File: src/rtl/ls7212_arbiter.sv
// Round-robin arbiter sharing one delay_timer_ls7212 among N_REQ requesters.
// Each job clears the timer, runs it through one trigger cycle and reports done/err.
//
// state  | meaning
// IDLE   | pick next requester, latch weight and mode
// LOAD   | timer held in reset
// ARM    | timer released, trigger low, wait counter loaded
// TRIG   | trigger high until delay_out_n falls
// REL    | trigger low until delay_out_n returns high
// FIN    | done pulse, grant dropped
// ABORT  | done+err pulse, timer reset
// REJECT | zero weight: grant visible one cycle, then done+err
module ls7212_arbiter #(
  parameter int N_REQ   = 4,
  parameter int WB_W    = 8,
  parameter int TIMEOUT = 1024
) (
  input  logic                    clk,
  input  logic                    reset_n,
  input  logic [N_REQ-1:0]        req,
  input  logic [N_REQ*WB_W-1:0]   req_wb,
  input  logic [N_REQ*2-1:0]      req_mode,
  output logic [N_REQ-1:0]        grant,
  output logic [N_REQ-1:0]        done,
  output logic [N_REQ-1:0]        err,
  output logic                    busy,
  output logic [WB_W-1:0]         tmr_wb,
  output logic                    tmr_mode_a,
  output logic                    tmr_mode_b,
  output logic                    tmr_trigger,
  output logic                    tmr_reset,
  input  logic                    tmr_delay_out_n
);

  localparam int IW = (N_REQ > 1) ? $clog2(N_REQ) : 1;
  localparam int CW = $clog2(TIMEOUT);
  localparam logic [CW-1:0] CNT_LOAD = CW'(TIMEOUT - 1);
  localparam logic [IW-1:0] PTR_RST  = IW'(N_REQ - 1);

  typedef enum logic [2:0] {
    S_IDLE, S_LOAD, S_ARM, S_TRIG, S_REL, S_FIN, S_ABORT, S_REJECT
  } state_t;

  state_t            state_q, state_d;
  logic [N_REQ-1:0]  grant_q, grant_d, done_q, done_d, err_q, err_d;
  logic              busy_q, busy_d;
  logic [WB_W-1:0]   tmr_wb_q, tmr_wb_d;
  logic              mode_a_q, mode_a_d, mode_b_q, mode_b_d;
  logic              trig_q, trig_d, treset_q, treset_d;
  logic [CW-1:0]     cnt_q, cnt_d;
  logic [IW-1:0]     ptr_q, ptr_d, gidx_q, gidx_d;

  logic              found;
  logic [IW-1:0]     sel;
  logic [N_REQ-1:0]  grant_sel;
  logic [WB_W-1:0]   wb_sel;
  logic [1:0]        mode_sel;
  logic              go_abort;

  // first requester at or after ptr+1, wrapping
  always_comb begin
    found = 1'b0;
    sel   = '0;
    for (int k = 1; k <= N_REQ; k++) begin
      for (int i = 0; i < N_REQ; i++) begin
        if (!found && req[i] && ((int'(ptr_q) + k) % N_REQ) == i) begin
          found = 1'b1;
          sel   = IW'(i);
        end
      end
    end
  end

  always_comb begin
    wb_sel    = '0;
    mode_sel  = '0;
    grant_sel = '0;
    for (int i = 0; i < N_REQ; i++) begin
      if (sel == IW'(i)) begin
        wb_sel       = req_wb[i*WB_W +: WB_W];
        mode_sel     = req_mode[i*2 +: 2];
        grant_sel[i] = 1'b1;
      end
    end
  end

  always_comb begin
    state_d  = state_q;
    grant_d  = grant_q;
    done_d   = '0;
    err_d    = '0;
    busy_d   = busy_q;
    tmr_wb_d = tmr_wb_q;
    mode_a_d = mode_a_q;
    mode_b_d = mode_b_q;
    trig_d   = trig_q;
    treset_d = treset_q;
    cnt_d    = cnt_q;
    ptr_d    = ptr_q;
    gidx_d   = gidx_q;
    go_abort = 1'b0;

    case (state_q)
      S_IDLE: begin
        busy_d   = 1'b0;
        trig_d   = 1'b0;
        treset_d = 1'b0;
        if (found) begin
          grant_d  = grant_sel;
          gidx_d   = sel;
          tmr_wb_d = wb_sel;
          mode_a_d = mode_sel[0];
          mode_b_d = mode_sel[1];
          busy_d   = 1'b1;
          if (wb_sel == '0) begin
            state_d = S_REJECT;
          end else begin
            state_d  = S_LOAD;
            treset_d = 1'b1;
          end
        end
      end
      S_LOAD: begin
        treset_d = 1'b0;
        trig_d   = 1'b0;
        state_d  = S_ARM;
      end
      S_ARM: begin
        cnt_d   = CNT_LOAD;
        trig_d  = 1'b1;
        state_d = S_TRIG;
      end
      S_TRIG: begin
        if (!tmr_delay_out_n) begin
          cnt_d   = CNT_LOAD;
          trig_d  = 1'b0;
          state_d = S_REL;
        end else if (cnt_q == '0) begin
          go_abort = 1'b1;
        end else begin
          cnt_d = cnt_q - CW'(1);
        end
      end
      S_REL: begin
        // completion is tested before the terminal count so it wins a tie
        if (tmr_delay_out_n) begin
          done_d  = grant_q;
          grant_d = '0;
          ptr_d   = gidx_q;
          state_d = S_FIN;
        end else if (cnt_q == '0) begin
          go_abort = 1'b1;
        end else begin
          cnt_d = cnt_q - CW'(1);
        end
      end
      S_FIN: begin
        busy_d  = 1'b0;
        state_d = S_IDLE;
      end
      S_ABORT: begin
        busy_d   = 1'b0;
        treset_d = 1'b0;
        state_d  = S_IDLE;
      end
      S_REJECT: begin
        done_d  = grant_q;
        err_d   = grant_q;
        grant_d = '0;
        ptr_d   = gidx_q;
        busy_d  = 1'b0;
        state_d = S_IDLE;
      end
      default: state_d = S_IDLE;
    endcase

    if (go_abort) begin
      done_d   = grant_q;
      err_d    = grant_q;
      grant_d  = '0;
      ptr_d    = gidx_q;
      treset_d = 1'b1;
      trig_d   = 1'b0;
      state_d  = S_ABORT;
    end
  end

  always_ff @(posedge clk) begin
    if (!reset_n) begin
      state_q  <= S_IDLE;
      grant_q  <= '0;
      done_q   <= '0;
      err_q    <= '0;
      busy_q   <= 1'b0;
      tmr_wb_q <= '0;
      mode_a_q <= 1'b0;
      mode_b_q <= 1'b0;
      trig_q   <= 1'b0;
      treset_q <= 1'b1;
      cnt_q    <= '0;
      ptr_q    <= PTR_RST;
      gidx_q   <= '0;
    end else begin
      state_q  <= state_d;
      grant_q  <= grant_d;
      done_q   <= done_d;
      err_q    <= err_d;
      busy_q   <= busy_d;
      tmr_wb_q <= tmr_wb_d;
      mode_a_q <= mode_a_d;
      mode_b_q <= mode_b_d;
      trig_q   <= trig_d;
      treset_q <= treset_d;
      cnt_q    <= cnt_d;
      ptr_q    <= ptr_d;
      gidx_q   <= gidx_d;
    end
  end

  assign grant       = grant_q;
  assign done        = done_q;
  assign err         = err_q;
  assign busy        = busy_q;
  assign tmr_wb      = tmr_wb_q;
  assign tmr_mode_a  = mode_a_q;
  assign tmr_mode_b  = mode_b_q;
  assign tmr_trigger = trig_q;
  assign tmr_reset   = treset_q;

endmodule

File: config.mk
export PLATFORM = asap7
export DESIGN_NAME = ls7212_arbiter
export DESIGN_NICKNAME = d
export VERILOG_FILES = /design/src/rtl/ls7212_arbiter.sv
export SDC_FILE = /design/constraint.sdc
export NUM_CORES = 1
export LEC_CHECK = 0
export ABC_CLOCK_PERIOD_IN_PS = 260
export BUFFER_PORTS_ARGS = -buffer_cell BUFx2_ASAP7_75t_R
export CORE_MARGIN = 1
export CORE_UTILIZATION = 56
export CORNER = BC
export CTS_BUF_LIST = BUFx4_ASAP7_75t_R BUFx8_ASAP7_75t_R
export CTS_CLUSTER_DIAMETER = 5
export CTS_CLUSTER_SIZE = 28
export DETAILED_ROUTE_END_ITERATION = 7
export HOLD_SLACK_MARGIN = 12.0
export PLACE_DENSITY = 0.86
export RECOVER_POWER = 100
export SLEW_MARGIN = 40
export SYNTH_ARGS = -nofsm -noshare
export SYNTH_HDL_FRONTEND = slang
export SYNTH_SLANG_ARGS = --single-unit
File: constraint.sdc
# times in ps, capacitances in fF
create_clock -name clk -period 260 [get_ports clk]
set_input_delay 52 -clock clk [delete_from_list [all_inputs] [get_ports clk]]
set_output_delay 52 -clock clk [all_outputs]
set_load 5 [all_outputs]
==> flow_metrics.tcl, run 1 <==
set metrics [dict create \
    status "finished clean" \
    fp.dieArea_um2 107 \
    netlist_instances 308 \
    avgSynthCellArea_um2 0.126 \
    drt-pass1-iter-count 4 \
    syn_nets 355 \
    power_density_nw_per_um2 26300 \
    wl_per_cell_um 1.77 \
    place_area_um2 45.4 \
    wl_um 780 \
    cp-end-kind "register" \
    cts_setup_buffers 0 \
    finalCritPeriodShare 0.910 \
    fill_cells 370 \
    ant_nets 0 \
    cp.required_ps 297 \
    fin_area_um2 45.9 \
    yosysWarnings 1 \
    syn_to_final_growth_pct 18.0 \
    synthTopCellsByArea "DFFHQNx1, AO211x2, OA211x2, AO21x1, AND3x1" \
    fin_hold_ws_ps 39.7 \
    fin_nets 426 \
    io_buffer_count 71 \
    cts-buffers-inserted 5 \
    cts_tree "built" \
    rsz0062_at_grt "false" \
    drtIter0Drc 48 \
    slew_violations 0 \
    cp-start-kind "register" \
    cts_hold_buf 0 \
    fin_skew_ps 2.65 \
    drcViolationCount 0 \
    finalSetupTns_ps 0 \
    cts.path.max_buffers 2 \
    track_usage 0.0897 \
    cts_resized 0 \
    hpwlAfterDp_um 624 \
    peakVddDrop_mv 5.75 \
    seq_area_frac_synth 0.315 \
    rows 30 \
    die_width_um 10.3 \
    cts-root-buf "BUFx4" \
    async_flop_share 0 \
    fp.dieH_um 10.3 \
    crit_start "ptr_q[1]$_SDFFE_PN1P_" \
    finalSetupViolCount 0 \
    start_util 0.581 \
    worst_pin_slew_ps 94.2 \
    max_freq_ghz 4.23 \
    htreeDepth 2 \
    yosys_register_bits 42 \
    min_path_type "register to register" \
    num_vias 3045 \
    arrival_ps 273 \
    final_layout_size_suffix_gt1_frac 0.455 \
    maxSlewHeadroom 0.706 \
    finalHoldViolCount 0 \
    synth.cell_area_um2 38.9 \
    cts_sinks 42 \
    cp_max_fo 17 \
    viasPerCell 6.92 \
    clk_latency_ps 42 \
    rr_startpoint "ptr_q[1]$_SDFFE_PN1P_" \
    postLayoutCoreUtil 0.685 \
    fin_crit_ps 237 \
    synthDistinctLibCells 34 \
    grt_pass1_wl_um 1290 \
    core_um2 66.9 \
    io_pins 72 \
    place.gp.congestion 0.543 \
    grt_max_degree 36 \
    ys.flop_type "DFFHQNx1" \
    hold_path.startpoint "grant[2]$_SDFFE_PP0P_" \
    power.leakage_uw 0.0270 \
    yosysTopAreaCell "DFFHQNx1" \
    netlist.area_leader.share 0.315 \
    cap_violations 0 \
    grt_pass1_vias 2882 \
    cts.clk_slew.worst_paths_ps 19 \
    gr-total-overflow 0 \
    critPathKind "register to register" \
    diodes 0 \
]
==> final cells by class <==
type | instances | area (um2) | area share
clock inverters | 3 | 0.190 | 0.00413
clock buffers | 5 | 0.510 | 0.0111
repair buffers | 82 | 6.20 | 0.135
flip-flops and latches | 42 | 12.2 | 0.267
well taps | 60 | 1.75 | 0.0381
multi-input cells | 211 | 23.4 | 0.509
inverters | 37 | 1.62 | 0.0353
==> layout by cell type (no fill, tap or decap), drive strengths merged <==
cell type / instances
AOI221: 1
DFFHQN: 42
AOI22: 4
AND4: 1
NOR2: 16
OA21: 16
AO22: 4
AO221: 3
OA211: 26
OAI21: 6
OA31: 1
AO211: 16
AO21: 34
NAND2: 11
AO32: 1
AND5: 1
INV: 40
XNOR2: 1
BUF: 87
AND3: 30
AND2: 14
OA22: 2
NAND3: 1
AOI21: 4
OAI22: 1
OR2: 5
OR5: 1
OR3: 11
==> final timing paths <==
kind / endpoint / slack [ps] / cells past startpoint
worst max-delay path: state_q[2]$_SDFFE_PN0P_ / 23 / 8
worst min-delay path: err[2]$_SDFF_PN0_ / 40 / 1
worst max register to register: state_q[2]$_SDFFE_PN0P_ / 23 / 8
worst min register to register: err[2]$_SDFF_PN0_ / 40 / 1
==> cells by family after synthesis <==
group | Yosys count | synth area share
AOI/OAI and AO/OA | 119 | 0.388
xor gates and xnor gates | 1 | 0.00413
buffers and inverters | 55 | 0.0784
DFF | 42 | 0.315
and+or+nand+nor | 91 | 0.214
==> critical path, stage by stage (launching register included) <==
cell,delay [ps]
DFFHQNx1,51
INVx1,20
AND3x1,20
BUFx2,27
OA211x2,28
AO211x2,19
AOI22x1,12
AND4x1,30
OA21x2,20
==> cell usage after synthesis (4+ instances only) <==
cell type / number
OA21x2: 16
AOI22x1: 4
OR3x1: 10
NOR2x1: 16
INVx1: 36
BUFx2: 15
OR2x2: 5
OA211x2: 26
NAND2x1: 11
AO21x1: 33
OAI21x1: 6
AO22x1: 4
AO211x2: 16
DFFHQNx1: 42
AOI21x1: 4
AND3x1: 30
AND2x2: 14
==> flip-flops by register name, indices dropped and copies added (netlist names) <==
name         count
tmr_reset        1
cnt_q           10
tmr_mode_b       1
gidx_q           2
done             4
err              4
tmr_trigger      1
busy             1
grant            4
ptr_q            2
tmr_mode_a       1
tmr_wb           8
state_q          3
==> metrics by stage <==
stage          total power [uW]  std cells  worst slack (ps)
3_3_place_gp               1080        432              8.23
4_1_cts                    1220        440              32.4
3_5_place_dp               1090        432              2.78
5_1_grt                    1240        440              16.6
6_report                   1210        440              23.3
2_1_floorplan               980        308              30.7
==> power breakdown <==
group	leakage, uW	internal (uW)	switching [uW]
clock	0.000495	50.9	82.5
sequential	0.00671	359	54.0
combinational	0.0198	313	348
total	0.0270	723	484
==> routing by layer <==
metal	GRT usage	routed length (um)
M2	0.200	296
M5	0.0343	39
M4	0.0292	78
M3	0.174	365
M6	0	0
M7	0	0
Note: power is estimated with default switching activity, not from simulation.
==> run 2: changes to the inputs <==
--- a/config.mk
+++ b/config.mk
@@ -6,7 +6,7 @@
 export NUM_CORES = 1
 export LEC_CHECK = 0
 export ABC_CLOCK_PERIOD_IN_PS = 260
-export BUFFER_PORTS_ARGS = -buffer_cell BUFx2_ASAP7_75t_R
+export BUFFER_PORTS_ARGS = -buffer_cell BUFx4_ASAP7_75t_R
 export CORE_MARGIN = 1
 export CORE_UTILIZATION = 56
 export CORNER = BC
==> flow_metrics.tcl, run 2 (same netlist as run 1, synthesis figures left out) <==
set metrics [dict create \
    fp.dieH_um 10.3 \
    finalCritPeriodShare 0.923 \
    viasPerCell 6.97 \
    swShare 0.383 \
    cts-buffers-inserted 5 \
    arrival_ps 269 \
    wl_per_cell_um 1.79 \
    die_width_um 10.3 \
    crit_start "cnt_q[0]$_SDFFE_PN0P_" \
    cts_hold_buf 0 \
    hpwlAfterDp_um 628 \
    htreeDepth 2 \
    status "finished clean" \
    cp_slowest_cell "DFFHQNx1" \
    fill_cells 355 \
    core_um2 66.9 \
    rows 30 \
    slew_violations 0 \
    max_freq_ghz 4.17 \
    min_path_type "register to register" \
    cts_tree "built" \
    endpoint "ptr_q[0]$_SDFFE_PN1P_" \
    cp-end-kind "register" \
    cts.clk_slew.worst_paths_ps 19 \
    drtIter0Drc 99 \
    cp_common_cell "AO21x1" \
    drcViolationCount 0 \
    wl_um 788 \
    syn_to_final_growth_pct 23.5 \
    final_cells 439 \
    largest_register_ffs 10 \
    rrSetupSlack_ps 20 \
    rr_startpoint "cnt_q[0]$_SDFFE_PN0P_" \
    maxSlewHeadroom 0.747 \
    p_comb_frac 0.548 \
    fp.dieArea_um2 107 \
    cp-start-kind "register" \
    dr_wl_m4_um 89 \
    cts_sinks 42 \
    top_register "cnt_q" \
    cts-root-buf "BUFx4" \
    r2r_end "ptr_q[0]$_SDFFE_PN1P_" \
    hold_path.startpoint "grant[2]$_SDFFE_PP0P_" \
    track_usage 0.0909 \
    power_density_nw_per_um2 26100 \
    io_pins 72 \
    cp_max_fo 7 \
    clk_latency_ps 42 \
    power_frac_seq 0.331 \
    finalHoldViolCount 0 \
    cp.required_ps 290 \
    grt_pass1_wl_um 1300 \
    m2_length_um 313 \
    clockPowerShare 0.120 \
    intPower_uw 773 \
    seq_area_um2 12.2 \
    grt_pass1_vias 2844 \
    worst_pin_slew_ps 80.9 \
    ant_nets 0 \
    cts_resized 0 \
    fin_crit_ps 240 \
    drt-pass1-iter-count 4 \
    final_common_cell "BUFx4" \
    grt_max_degree 36 \
    fin_skew_ps 3.28 \
    rsz0062_at_grt "false" \
    finalSetupTns_ps 0 \
    final_layout_size_suffix_gt1_frac 0.456 \
    wl_m3_um 351 \
    crit_chain "AND2x2, AND5x1, NAND3x1, AO21x1, OA211x2, AO21x1, NAND2x1" \
    place.gp.congestion 0.534 \
    cts.path.max_buffers 2 \
    critPathKind "register to register" \
    p_switching_uw 479 \
    layout_common_cells "BUFx4, DFFHQNx1, INVx1, AO21x1, AND3x1" \
    multi_input_area_um2 23.4 \
    cp_slowest_stage_delay_ps 52 \
    reg2regPathDepth 7 \
    cap_violations 0 \
    dp.cells 431 \
    power.leakage_uw 0.0295 \
    start_util 0.581 \
    io_buffer_count 71 \
    finalSetupViolCount 0 \
    num_vias 3058 \
    fin_nets 425 \
    diodes 0 \
    cts_setup_buffers 0 \
    gr-total-overflow 0 \
    peakVddDrop_mv 6.45 \
]
run 2: critical path, delay by kind of cell, from the launching register on:
family          cells  cell delay (ps)
simple gates        4               86
compound gates      3               86
flops               1               52
run 2: power by group through the flow:
stage	Sequential [uW]	Combinational [uW]	Clock [uW]
final	415	686	151
after global routing	419	711	158
after CTS	416	695	153
after detailed placement	425	693	0
after global placement	425	689	0
after floorplan	414	566	0
run 2: worst min-delay path by stage:
stage                            end  slack [ps]  cells after the start
5_1_grt        ptr_q[0]$_SDFFE_PN1P_          39                      2
3_5_place_dp       err[1]$_SDFF_PN0_          40                      1
2_1_floorplan      err[0]$_SDFF_PN0_          38                      1
3_3_place_gp       err[1]$_SDFF_PN0_          39                      1
4_1_cts        ptr_q[0]$_SDFFE_PN1P_          37                      2
6_report           err[2]$_SDFF_PN0_          38                      1
run 2: cell type report:
| cell class | instances | share of cell area |
|---|---|---|
| timing repair buffer | 81 | 0.170 |
| sequential | 42 | 0.255 |
| clock buffer | 7 | 0.0164 |
| tap | 60 | 0.0365 |
| multi-input combinational | 211 | 0.487 |
| inverter | 37 | 0.0340 |
| clock inverter | 1 | 0.00122 |
run 2: per-stage QoR:
step | hold WS [ps] | power [uW] | instance area, um2 | util | setup slack (ps)
floorplan | 38.3 | 980 | 38.9 | - | 30.7
global placement | 39.3 | 1110 | 47.4 | 0.709 | 6.21
detailed placement | 40.5 | 1120 | 47.4 | 0.709 | 1.04
CTS | 37.2 | 1260 | 48.3 | 0.721 | 23.7
global route | 39.4 | 1290 | 48.0 | 0.717 | 10.5
finish | 37.8 | 1250 | 48.0 | 0.717 | 20.1
run 2: routing by layer:
layer	share of wire	vias up	global-route usage
M7	0	-	0
M6	0	0	0
M5	0.042	0	0.0319
M4	0.11	37	0.0341
M3	0.45	187	0.165
M2	0.40	1593	0.213
M1	-	1241	-
